File: src/rtl/cacheline_adaptor.sv
// Cache-line to memory-burst adaptor: serves one line read or write from the cache
// as BEATS back-to-back (stallable) beats on the memory burst interface.
module cacheline_adaptor #(
  parameter int unsigned BURST_W = 64,
  parameter int unsigned BEATS   = 4
) (
  input  logic                       clk,
  input  logic                       rst,
  input  logic [BURST_W*BEATS-1:0]   line_i,
  output logic [BURST_W*BEATS-1:0]   line_o,
  input  logic [31:0]                address_i,
  input  logic                       read_i,
  input  logic                       write_i,
  output logic                       resp_o,
  input  logic [BURST_W-1:0]         burst_i,
  output logic [BURST_W-1:0]         burst_o,
  output logic [31:0]                address_o,
  output logic                       read_o,
  output logic                       write_o,
  input  logic                       resp_i
);

  localparam int unsigned LINE_W = BURST_W * BEATS;
  localparam int unsigned CNT_W  = (BEATS > 1) ? $clog2(BEATS) : 1;
  // Byte-offset bits within a line are forced to zero on the memory side.
  localparam logic [31:0] OFFSET_MASK = 32'(LINE_W / 8 - 1);
  localparam logic [CNT_W-1:0] LAST_BEAT = CNT_W'(BEATS - 1);

  typedef enum logic [1:0] {
    StIdle,
    StRd,
    StWr,
    StDone
  } state_e;

  state_e             state_q;
  logic [CNT_W-1:0]   cnt_q;
  logic [LINE_W-1:0]  line_q;
  logic [31:0]        addr_q;

  always_ff @(posedge clk or posedge rst) begin
    if (rst) begin
      state_q <= StIdle;
      cnt_q   <= '0;
      line_q  <= '0;
      addr_q  <= '0;
    end else begin
      unique case (state_q)
        StIdle: begin
          if (write_i) begin
            line_q  <= line_i;
            addr_q  <= address_i & ~OFFSET_MASK;
            cnt_q   <= '0;
            state_q <= StWr;
          end else if (read_i) begin
            addr_q  <= address_i & ~OFFSET_MASK;
            cnt_q   <= '0;
            state_q <= StRd;
          end
        end
        StRd: begin
          if (resp_i) begin
            line_q[32'(cnt_q) * BURST_W +: BURST_W] <= burst_i;
            cnt_q <= (cnt_q == LAST_BEAT) ? '0 : cnt_q + CNT_W'(1);
            if (cnt_q == LAST_BEAT) state_q <= StDone;
          end
        end
        StWr: begin
          if (resp_i) begin
            cnt_q <= (cnt_q == LAST_BEAT) ? '0 : cnt_q + CNT_W'(1);
            if (cnt_q == LAST_BEAT) state_q <= StDone;
          end
        end
        StDone:  state_q <= StIdle;
        default: state_q <= StIdle;
      endcase
    end
  end

  // Everything below is a pure decode of registered state.
  assign read_o    = (state_q == StRd);
  assign write_o   = (state_q == StWr);
  assign resp_o    = (state_q == StDone);
  assign address_o = addr_q;
  assign line_o    = line_q;
  assign burst_o   = line_q[32'(cnt_q) * BURST_W +: BURST_W];

endmodule

File: config.mk
export PLATFORM = asap7
export DESIGN_NAME = cacheline_adaptor
export DESIGN_NICKNAME = d
export VERILOG_FILES = /design/src/rtl/cacheline_adaptor.sv
export SDC_FILE = /design/constraint.sdc
export NUM_CORES = 1
export LEC_CHECK = 0
export BUFFER_PORTS_ARGS = -buffer_cell BUFx4_ASAP7_75t_R
export CORE_MARGIN = 1.5
export CORE_UTILIZATION = 45
export CORNER = TC
export DETAILED_ROUTE_END_ITERATION = 10
export GPL_TIMING_DRIVEN = 0
export PLACE_DENSITY_LB_ADDON = 0.05
export SYNTH_ARGS = -nofsm -noshare
export SYNTH_HDL_FRONTEND = slang
export SYNTH_SLANG_ARGS = --single-unit
File: constraint.sdc
# times in ps, capacitances in fF
create_clock -name clk -period 930 [get_ports clk]
set_input_delay 93 -clock clk [delete_from_list [all_inputs] [get_ports clk]]
set_output_delay 93 -clock clk [all_outputs]
set_load 1 [all_outputs]
* Word-level counts from Yosys, hierarchy flattened
Cells that the tools add are included.
Storage, ports and cells: flip-flop bits (word level) 292, latch bits 0, memory bits (writable) 0, ROM bits 0, input port bits 357, output and inout port bits 355, logic and storage cells 43, memories kept 0
Operators by class: add/subtract/negate cells 2, multiply operators 0, divide/modulo/power cells 0, order comparisons 0, eq/ne operators 9, shift operators 3, multiplexer cells 16, bitwise gates (word level) 0, reduce and logical (&&, ||, !) cells 9
Operator list (number):
- 256-bit 2-to-1 mux | 2
- 256-bit one-hot mux with 2 select lines | 1
- 256-bit bitwise mux | 1
- 64-bit by 34-bit variable shift with 256-bit output (first input constant) | 1
- 256-bit by 9-bit indexed part select with 64-bit output | 1
- 64-bit by 34-bit indexed part select with 256-bit output | 1
- 32-bit 2-to-1 mux | 2
- 8-bit negator with 34-bit output | 1
- 2-bit 2-to-1 mux | 8
- 3-bit AND reduction | 3
- 2-bit == test (second input constant) | 3
- 2-bit by 1-bit != test with 1-bit output (second input constant) | 3
- 2-bit one-hot mux with 3 select lines | 1
- 2-bit nonzero test | 3
- 2-bit one-hot mux with 2 select lines | 1
- 3-bit != test (second input constant) | 1
- 2-bit by 1-bit adder with 2-bit output (second input constant) | 1
- 2-bit by 1-bit == test with 1-bit output (second input constant) | 1
- 2-bit zero test | 1
- 2-bit != test (second input constant) | 1
- 2-bit AND reduction | 1
- 2-bit OR reduction | 1

* Logic depth before layout (Yosys ltp)
Gate-level depths: netlist of run 1.
depth after elaboration 5, gate-level depth with buffers 8, depth with buffers taken out 6

* Least setup slack after synthesis of run 1
Ideal clock, no wire load.
path kind register -> output, start point reg cnt_q[0], end point out burst_o[26], arrival time 237.7 ps, required time 837.0 ps, slack 599.3 ps, stages on the path, launching flop included 7, path buffers 3, cell sequence DFFASRHQNx1 > BUFx6f > BUFx2 > BUFx2 > NAND2x1 > OA211x2 > AO21x1
On the way: longest elaborated chain between the ends 1
Ends and longest elaborated chain:
- from (decl) | RTL line 37 | logic [CNT_W-1:0] cnt_q;
- from (signal assigned) | RTL line 64 | cnt_q <= (cnt_q == LAST_BEAT) ? '0 : cnt_q + CNT_W'(1);
- from (signal assigned) | RTL line 70 | cnt_q <= (cnt_q == LAST_BEAT) ? '0 : cnt_q + CNT_W'(1);
- 256-bit by 9-bit indexed part select with 64-bit output | RTL line 86 | assign burst_o = line_q[32'(cnt_q) * BURST_W +: BURST_W];
- to (decl) | RTL line 16 | output logic [BURST_W-1:0] burst_o,
Every way passes these cells.

* Worst setup path after layout of run 1
start point reg cnt_q[0], end point out burst_o[48]
The elaborated chain is that of the path after synthesis.

==> results of run 1 <==
-- worst max-delay path: cells and delay by family (launching register included) --
kind            cells  cell delay (ps)
buf+inv             4              149
flops               1               75
compound gates      2               64
simple gates        1               13
-- final cells by class --
cell class                 count  area, um2  share of cell area, %
multi-input combinational    926        103                   30.4
inverter                     290       12.8                   3.80
clock buffer                  28       7.28                   2.16
buffer                       166       13.9                   4.11
tie                          292       12.8                   3.79
timing repair buffer         705       73.6                   21.8
sequential                   287        109                   32.3
tap                          168       4.90                   1.45
clock inverter                 3      0.481                  0.143
-- worst min-delay path by stage --
stage                              start                        end  slack [ps]  cells past startpoint
2_1_floorplan  address_o[10]$_DFFE_PP0P_  address_o[10]$_DFFE_PP0P_          69                      2
3_3_place_gp   address_o[15]$_DFFE_PP0P_  address_o[15]$_DFFE_PP0P_          71                      2
3_5_place_dp   address_o[17]$_DFFE_PP0P_  address_o[17]$_DFFE_PP0P_          71                      2
4_1_cts                    address_i[29]  address_o[29]$_DFFE_PP0P_          30                      2
5_1_grt                    address_i[17]  address_o[17]$_DFFE_PP0P_          28                      2
6_report                   address_i[12]  address_o[12]$_DFFE_PP0P_          31                      2
-- report_power, final --
part	leakage, nW	internal, mW	switching, mW
logic	200	0.890	0.708
clock network	11.6	0.165	0.138
registers	54.0	0.652	0.0981
-- metal layers --
metal  vias to the layer above  share of wire [%]  global-route usage, %
M7                           -                  0                      0
M6                           0              0.040                      0
M5                           6                7.3                   6.45
M4                         525                 20                   9.06
M3                        2834                 44                   32.0
M2                       12400                 29                   35.5
M1                        7648                  -                      -
-- cell families (layout without fill, tap and decap cells) --
kind of cell	Yosys count	count (layout)	share of synthesized area, %
AO/OA/AOI/OAI	753	753	36.6
buffers and inverters	456	1192	11.2
flip-flops	287	287	45.7
other	2	292	0.0367
AND/OR/NAND/NOR	173	173	6.48
-- flip-flops by register name, indices dropped and copies added (netlist names) --
signal     cells
cnt_q          2
address_o     27
line_o       256
state_q        2
-- cell usage after synthesis --
| master | instances |
|---|---|
| OA21x2 | 291 |
| DFFASRHQNx1 | 287 |
| INVx1 | 287 |
| AO221x1 | 256 |
| AO21x1 | 133 |
| BUFx2 | 133 |
| NAND2x1 | 93 |
| NOR2x1 | 65 |
| OA211x2 | 64 |
| BUFx6f | 22 |
| BUFx3 | 11 |
| AND3x1 | 5 |
| OAI21x1 | 5 |
| AND4x1 | 3 |
| AND2x2 | 1 |
| AND2x4 | 1 |
| AND3x2 | 1 |
| AO22x1 | 1 |
| AO32x1 | 1 |
| AOI21x1 | 1 |
| INVx2 | 1 |
| INVx3 | 1 |
| INVx4 | 1 |
| NAND2x2 | 1 |
| NAND3x1 | 1 |
| NOR2x2 | 1 |
| OA22x2 | 1 |
| OR2x2 | 1 |
| TIEHIx1 | 1 |
| TIELOx1 | 1 |
-- per-stage QoR --
stage	instances	total power, mW	util [%]
after floorplan	1961	1.66	-
after global placement	2829	2.34	62.9
after detailed placement	2834	2.35	63.3
after CTS	2865	2.65	64.8
after global routing	2865	2.73	64.8
final	2865	2.65	64.8
==> metrics.csv, run 1 <==
metric,value,unit
io_buffers,700,
n_antenna_cell,0,
clock_sinks,287,
critPathMaxFanout,10,
max-cap-violations,0,
synth_top_cell_by_area,DFFASRHQNx1,
totalWireLength,9900,um
route.m3.wl,4340,um
via_per_inst,8.17,
rsz0062_at_grt,no,
grt_first_pass_wirelength,13600,um
firstDrtPassIters,6,
drtIter0Drc,911,
htree_levels,1,
grt_pass1_vias,20300,
hpwl,7910,um
wirelength_m2,2840,um
endpoint,burst_o[48],
clock_latency,90,ps
min-delay-path-class,input port to register,
ys_seq_area_share,45.7,%
startpoint,cnt_q[0]$_DFFE_PP0P_,
path_common_cell,BUFx2,
postCtsSetupBuffers,0,
fillers,2852,
num_vias,23400,
synth_area_leaders,"DFFASRHQNx1 46%, AO221x1 16%, OA21x2 12%, INVx1 5.3%, AO21x1 4.9%",
synth.distinct_cells,30,
worstRegToRegCells,6,
synth_cells,1671,
reg2reg_from,state_q[0]$_DFFE_PP0P_,
dpl-instance-area,329,um2
tightest_slew,143,ps
crit_slowest_cell,DFFASRHQNx1,
critical_path.cell_chain,BUFx6f -> BUFx2 -> BUFx2 -> NAND2x1 -> OA211x2 -> AO21x1 -> BUFx4,
final_cell_mix,"700 x BUFx4, 291 x OA21x2, 287 x DFFASRHQNx1, 287 x TIEHIx1, 286 x INVx1",
fin_tns_setup,0,ps
ys_warn_count,1,
final-setup-viol-count,0,
finalCritPeriodShare,53.1,%
fmax,2030,MHz
r2r_slack,607,ps
cts_hold_buffers,0,
dp_slack,534,ps
clock_path_buffers,3,
gp_congestion,0.629,
cts-root-buf,BUFx8,
io_pins,712,
synth.top_cell.area_share,45.7,%
drc,0,
synth.cell_area,238,um2
fin_skew,8.01,ps
final_common_cell,BUFx4,
area_growth,41.6,%
max_slew_margin,55.4,%
m4_length,1990,um
start_kind,register,
final_area,337,um2
die_x,26.0,um
layout-drive-gt1-share,47.0,%
fin_hold_ws,30.8,ps
track_usage,16.8,%
ant_nets,0,
cts_tree,done,
cts.clk_slew.worst_paths,19,ps
finalHoldViolations,0,
endpoint_kind,output port,
avgRoutedWirePerCell,3.46,um
avgSynthCellArea,0.143,um2
dieArea,676,um2
core_area,521,um2
nNetsFinal,3043,
start_util,45.8,%
p_leak,265,nW
rows,84,
r2r_end,line_o[73]$_DFFE_PP0P_,
overflow,0,
cp_slowest_stage_delay,75,ps
crit_required,837,ps
ys_seq_elements,287,
powerDensity,7860,nW/um2
grt_max_degree,60,
cts_resized,0,
die_h,26.0,um
layout_setup_ws,436,ps
min_period,494,ps
arrival,401,ps
cts_made_buffers,18,
finalMaxSlewViolations,0,
critPathKind,register to output port,
peakVddDrop,2.28,mV
outcome,completed,
Note: power is estimated with default switching activity, not from simulation.
==> run 2: changes to the inputs <==
==> constraint.sdc (replaced) <==
# times in ps, capacitances in fF
create_clock -name clk -period 460 [get_ports clk]
set_input_delay 46 -clock clk [delete_from_list [all_inputs] [get_ports clk]]
set_output_delay 46 -clock clk [all_outputs]
set_load 1 [all_outputs]
==> metrics.csv, run 2 (synthesis gave the netlist of run 1 again) <==
metric,value,unit,change
outcome,completed,,
route.m3.wl,4280,um,-1.4%
grt_max_degree,105,,+75%
die_x,26.0,um,unchanged
critPathKind,register to output port,,
drtIter0Drc,935,,+2.6%
max_slew_margin,31.5,%,-24 points
powerDensity,15700,nW/um2,+100%
post-route-util,65.2,%,+0.40 points
n_antenna_cell,0,,unchanged
io_pins,712,,unchanged
cp_top_family,buffers and inverters,,
min_period,442,ps,
core_area,521,um2,unchanged
final_common_cell,BUFx4,,
die_h,26.0,um,unchanged
track_usage,16.7,%,-0.071 points
num_vias,23600,,+0.96%
layout-drive-gt1-share,48.0,%,+1.0 points
fin_skew,7.67,ps,-0.337 ps
whs_path_depth,3,,+1
r2r_end,line_o[93]$_DFFE_PP0P_,,
reg2reg_from,state_q[0]$_DFFE_PP0P_,,
finalCritPeriodShare,96.2,%,
p_leak,266,nW,+0.31%
grt_pass1_vias,20200,,-0.55%
dp_slack,113,ps,-421 ps
overflow,0,,unchanged
final_cell_mix,"700 x BUFx4, 291 x OA21x2, 287 x DFFASRHQNx1, 287 x TIEHIx1, 286 x INVx1",,
critPathMaxFanout,10,,unchanged
ant_nets,0,,unchanged
rows,84,,unchanged
critical_path.cell_chain,BUFx6f -> BUFx2 -> BUFx2 -> NAND2x1 -> OA211x2 -> AO21x1 -> BUFx4,,
cts.clk_slew.worst_paths,20,ps,about the same
path_common_cell,BUFx2,,
min-delay-path-class,input port to register,,
dieArea,676,um2,unchanged
io_buffers,700,,unchanged
rsz0062_at_grt,no,,
via_per_inst,8.10,,-0.84%
m4_length,1970,um,-1.4%
totalWireLength,9920,um,+0.15%
wirelength_m2,2880,um,+1.4%
r2r_slack,134,ps,-473 ps
drc,0,,unchanged
firstDrtPassIters,5,,-1
place_inst,2831,,-0.11%
hold_end,address_o[27]$_DFFE_PP0P_,,
fmax,2260,MHz,
largest_reg_flops,256,,unchanged
gp_congestion,0.633,,+0.62%
clock_path_buffers,3,,unchanged
endpoint_kind,output port,,
clock_latency,88,ps,-2 ps
arrival,396,ps,-4 ps
max-cap-violations,0,,unchanged
layout_setup_ws,17.6,ps,-419 ps
grt_first_pass_wirelength,13600,um,-0.35%
cp_slowest_stage_delay,74,ps,about the same
fin_cells,2917,,+1.8%
postCtsSetupBuffers,0,,unchanged
final_area,339,um2,+0.61%
htree_levels,1,,unchanged
nNetsFinal,3095,,+1.7%
peakVddDrop,4.37,mV,+92%
cts_made_buffers,18,,unchanged
cts_tree,done,,
finalHoldViolations,0,,unchanged
avgRoutedWirePerCell,3.40,um,-1.6%
cts_resized,0,,unchanged
cts-root-buf,BUFx8,,
worstRegToRegCells,6,,unchanged
start_util,45.8,%,unchanged
fin_tns_setup,0,ps,unchanged
clock_sinks,287,,unchanged
finalMaxSlewViolations,0,,unchanged
total_power,5.34,mW,+100%
start_kind,register,,
crit_slowest_cell,DFFASRHQNx1,,
crit_required,414,ps,-423 ps
hold_start,address_i[27],,
tightest_slew,219,ps,+76.5 ps
hpwl,7880,um,-0.42%
fin_hold_ws,1.11,ps,-29.7 ps
cp.buffers_inverters,4,,unchanged
area_growth,42.4,%,
dpl-instance-area,328,um2,-0.38%
final-setup-viol-count,0,,unchanged
-- run 2: cell types whose count changed in the layout (fill, tap and decap cells not counted), moves of 2 or more --
cell	delta
BUFx8	-2
BUFx24	-3
INVx3	+3
INVx4	-2
BUFx2	+57
BUFx10	-2
-- run 2: routing by layer --
| layer | vias to the layer above | share of wire [%] | global-route usage (%) |
|---|---|---|---|
| M3 | 2852 | 43 | 31.3 |
| M5 | 10 | 7.8 | 6.76 |
| M1 | 7752 | - | - |
| M6 | 2 | 0.050 | 0 |
| M4 | 535 | 20 | 9.11 |
| M7 | - | 0.13 | 0.191 |
| M2 | 12500 | 29 | 35.6 |
-- run 2: repair_timing --
| item | 4_1_cts | 5_1_grt |
|---|---|---|
| endpoints found under the hold margin | 126 | 10 |
| setup endpoints to repair | 0 | 0 |
| hold buffers | 45 | 10 |
-- run 2: worst max path at each step --
stage / startpoint / endpoint / slack [ps] / cells after the start
final: cnt_q[0]$_DFFE_PP0P_ / burst_o[49] / 18 / 7
after CTS: cnt_q[0]$_DFFE_PP0P_ / burst_o[55] / 18 / 7
after detailed placement: cnt_q[0]$_DFFE_PP0P_ / burst_o[55] / 113 / 7
after floorplan: rst / address_o[10]$_DFFE_PP0P_ / 25 / 1
after global routing: cnt_q[0]$_DFFE_PP0P_ / burst_o[49] / 5 / 7
after global placement: rst / line_o[90]$_DFFE_PP0P_ / -147 / 2
-- run 2: worst register-to-register path: stages (launching register included) --
cell,delay (ps)
DFFASRHQNx1,75
BUFx6f,33
AND2x4,28
OAI21x1,57
BUFx2,55
AO221x1,33
OA21x2,23
-- run 2: final cells by class --
| type | count | area, um2 |
|---|---|---|
| Fill cell | 2763 | 181 |
| Timing Repair Buffer | 757 | 76.3 |
| Multi-Input combinational cell | 926 | 103 |
| Clock buffer | 26 | 6.66 |
| Tap cell | 168 | 4.90 |
| Inverter | 290 | 12.9 |
| Clock inverter | 5 | 0.394 |
| Buffer | 166 | 13.9 |
| Sequential cell | 287 | 109 |
| Tie cell | 292 | 12.8 |
-- run 2: report_power, final --
| group | leakage [nW] | internal [mW] | switching (mW) |
|---|---|---|---|
| Clock | 10.7 | 0.306 | 0.274 |
| Combinational | 202 | 1.80 | 1.43 |
| Sequential | 54.0 | 1.32 | 0.201 |
| Total | 266 | 3.43 | 1.91 |
==> run 3: changes to the inputs <==
--- a/config.mk
+++ b/config.mk
@@ -12,6 +12,8 @@
 export DETAILED_ROUTE_END_ITERATION = 10
 export GPL_TIMING_DRIVEN = 0
 export PLACE_DENSITY_LB_ADDON = 0.05
+export REMOVE_ABC_BUFFERS = 1
+export SLEW_MARGIN = 0
 export SYNTH_ARGS = -nofsm -noshare
 export SYNTH_HDL_FRONTEND = slang
 export SYNTH_SLANG_ARGS = --single-unit
==> constraint.sdc (replaced) <==
# times in ps, capacitances in fF
create_clock -name clk -period 480 [get_ports clk]
set_input_delay 48 -clock clk [delete_from_list [all_inputs] [get_ports clk]]
set_output_delay 48 -clock clk [all_outputs]
set_load 1 [all_outputs]
==> metrics.csv, run 3 (synthesis gave the netlist of run 1 again) <==
metric,value,unit,change
clock_sinks,287,,unchanged
track_usage,16.2,%,-0.49 points
final-setup-viol-count,0,,unchanged
fin_tns_setup,0,ps,unchanged
grt_pass1_vias,19500,,-3.1%
cts_made_buffers,18,,unchanged
hpwl,7200,um,-8.6%
p_leak,278,nW,+4.6%
nNetsFinal,2990,,-3.4%
start_kind,register,,
fin_skew,9.66,ps,+1.99 ps
firstDrtPassIters,5,,unchanged
cts-root-buf,BUFx8,,
grt_max_degree,67,,-36%
drc,0,,unchanged
endpoint_kind,output port,,
layout-drive-gt1-share,45.9,%,-2.1 points
max_slew_margin,46.7,%,+15 points
powerDensity,15100,nW/um2,-4.1%
rows,84,,unchanged
core_area,521,um2,unchanged
layout_setup_ws,22.3,ps,+4.73 ps
dieArea,676,um2,unchanged
reg2reg_from,state_q[0]$_DFFE_PP0P_,,
ant_nets,0,,unchanged
finalHoldViolations,0,,unchanged
num_vias,22700,,-4.1%
grt_first_pass_wirelength,13200,um,-3.1%
r2r_slack,28,ps,-105 ps
max-cap-violations,0,,unchanged
gp_congestion,0.611,,-3.4%
cts_tree,done,,
critPathMaxFanout,66,,+56
outcome,completed,,
crit_cells,5,,-2
finalCritPeriodShare,95.4,%,
min-delay-path-class,input port to register,,
route.m3.wl,4060,um,-5.3%
die_x,26.0,um,unchanged
critPathKind,register to output port,,
hold_start,address_i[13],,
tightest_slew,171,ps,-48.6 ps
cts.clk_slew.worst_paths,18,ps,-2 ps
cp_top_family,buffers and inverters,,
arrival,410,ps,+13 ps
r2r_end,line_o[97]$_DFFE_PP0P_,,
io_pins,712,,unchanged
clock_latency,90,ps,+2 ps
avgRoutedWirePerCell,3.41,um,+0.30%
start_util,45.8,%,unchanged
via_per_inst,8.07,,-0.43%
worstRegToRegCells,10,,+4
drtIter0Drc,945,,+1.1%
final_common_cell,BUFx4,,
critical_path.cell_chain,BUFx10 -> INVx4 -> OA211x2 -> AO21x1 -> BUFx4,,
crit_slowest_cell,OA211x2,,
largest_reg_flops,256,,unchanged
overflow,0,,unchanged
wirelength_m2,2720,um,-5.3%
clock_path_buffers,3,,unchanged
io_buffers,701,,+0.14%
endpoint,burst_o[42],,
min_period,458,ps,
crit_required,432,ps,+18 ps
die_h,26.0,um,unchanged
finalMaxSlewViolations,0,,unchanged
rsz0062_at_grt,no,,
cp_slowest_stage_delay,77,ps,+3 ps
area_growth,42.8,%,
htree_levels,1,,unchanged
peakVddDrop,4.65,mV,+6.5%
startpoint,cnt_q[1]$_DFFE_PP0P_,,
totalWireLength,9570,um,-3.4%
fmax,2180,MHz,
cp.buffers_inverters,3,,-1
m4_length,1930,um,-2.0%
n_antenna_cell,0,,unchanged
final_cell_mix,"701 x BUFx4, 292 x OA21x2, 287 x DFFASRHQNx1, 287 x TIEHIx1, 286 x INVx1",,
dp_slack,-55.2,ps,-168 ps
run 3: changes by cell type in the layout (fill, tap and decap cells not counted), moves of 4 or more:
| cell | previous run | this run |
|---|---|---|
| INVx3 | 5 | 1 |
| BUFx2 | 191 | 36 |
| BUFx6f | 22 | 31 |
| BUFx16f | 16 | 25 |
| BUFx3 | 11 | 3 |
| BUFx10 | 3 | 32 |
run 3: worst min path at each step:
stage | endpoint | slack [ps] | cells past startpoint
final | address_o[13]$_DFFE_PP0P_ | 4 | 3
after global routing | line_o[87]$_DFFE_PP0P_ | 0.2 | 3
after CTS | address_o[17]$_DFFE_PP0P_ | 0.6 | 3
after detailed placement | address_o[5]$_DFFE_PP0P_ | 70 | 2
after global placement | address_o[15]$_DFFE_PP0P_ | 70 | 2
after floorplan | state_q[0]$_DFFE_PP0P_ | 58 | 1
run 3: area by class of cell:
class | count | area (um2)
clock buffers | 27 | 6.58
fillers | 2793 | 180
inverters | 290 | 12.8
multi-input cells | 927 | 103
flip-flops and latches | 287 | 109
well taps | 168 | 4.90
tie cells | 292 | 12.8
repair buffers | 817 | 91.5
run 3: what timing repair did:
| action | CTS | global route |
|---|---|---|
| setup buffers | 4 | 0 |
| hold buffers | 30 | 1 |
| pin swaps | 1 | 0 |
| endpoints found under the setup margin | 138 | 22 |
| resized for setup | 2 | 1 |
| gates cloned | 1 | 0 |
| endpoints found under the hold margin | 65 | 1 |
run 3: metal layers:
metal  up-vias  GRT usage (%)  share of wire (%)
M7           -              0                  0
M6           0              0              0.094
M5           8           7.79                9.0
M4         538           9.49                 20
M3        2662           29.6                 42
M2       11900           33.9                 28
M1        7540              -                  -
run 3: report_power, final:
group	leakage, nW	internal, mW	switching, mW
clock	10.0	0.282	0.251
sequential	54.0	1.27	0.185
combinational	214	1.80	1.35
run 3: worst register-to-register path: cells and delay by family, from the launching register on:
kind            cells  stage delay [ps]
simple gates        2              108
compound gates      2               56
buf+inv             6              190
flops               1               73
run 3: metrics by stage:
step | power [mW] | std cells | area, um2 | hold WS, ps | util, %
3_3_place_gp | 4.35 | 2664 | 313 | 70.2 | 60.2
3_5_place_dp | 4.58 | 2739 | 329 | 70.1 | 63.2
6_report | 5.13 | 2808 | 340 | 3.93 | 65.3
2_1_floorplan | 3.12 | 1795 | 237 | 58.1 | -
5_1_grt | 5.29 | 2808 | 340 | 0.186 | 65.3
4_1_cts | 5.11 | 2801 | 338 | 0.563 | 65.0
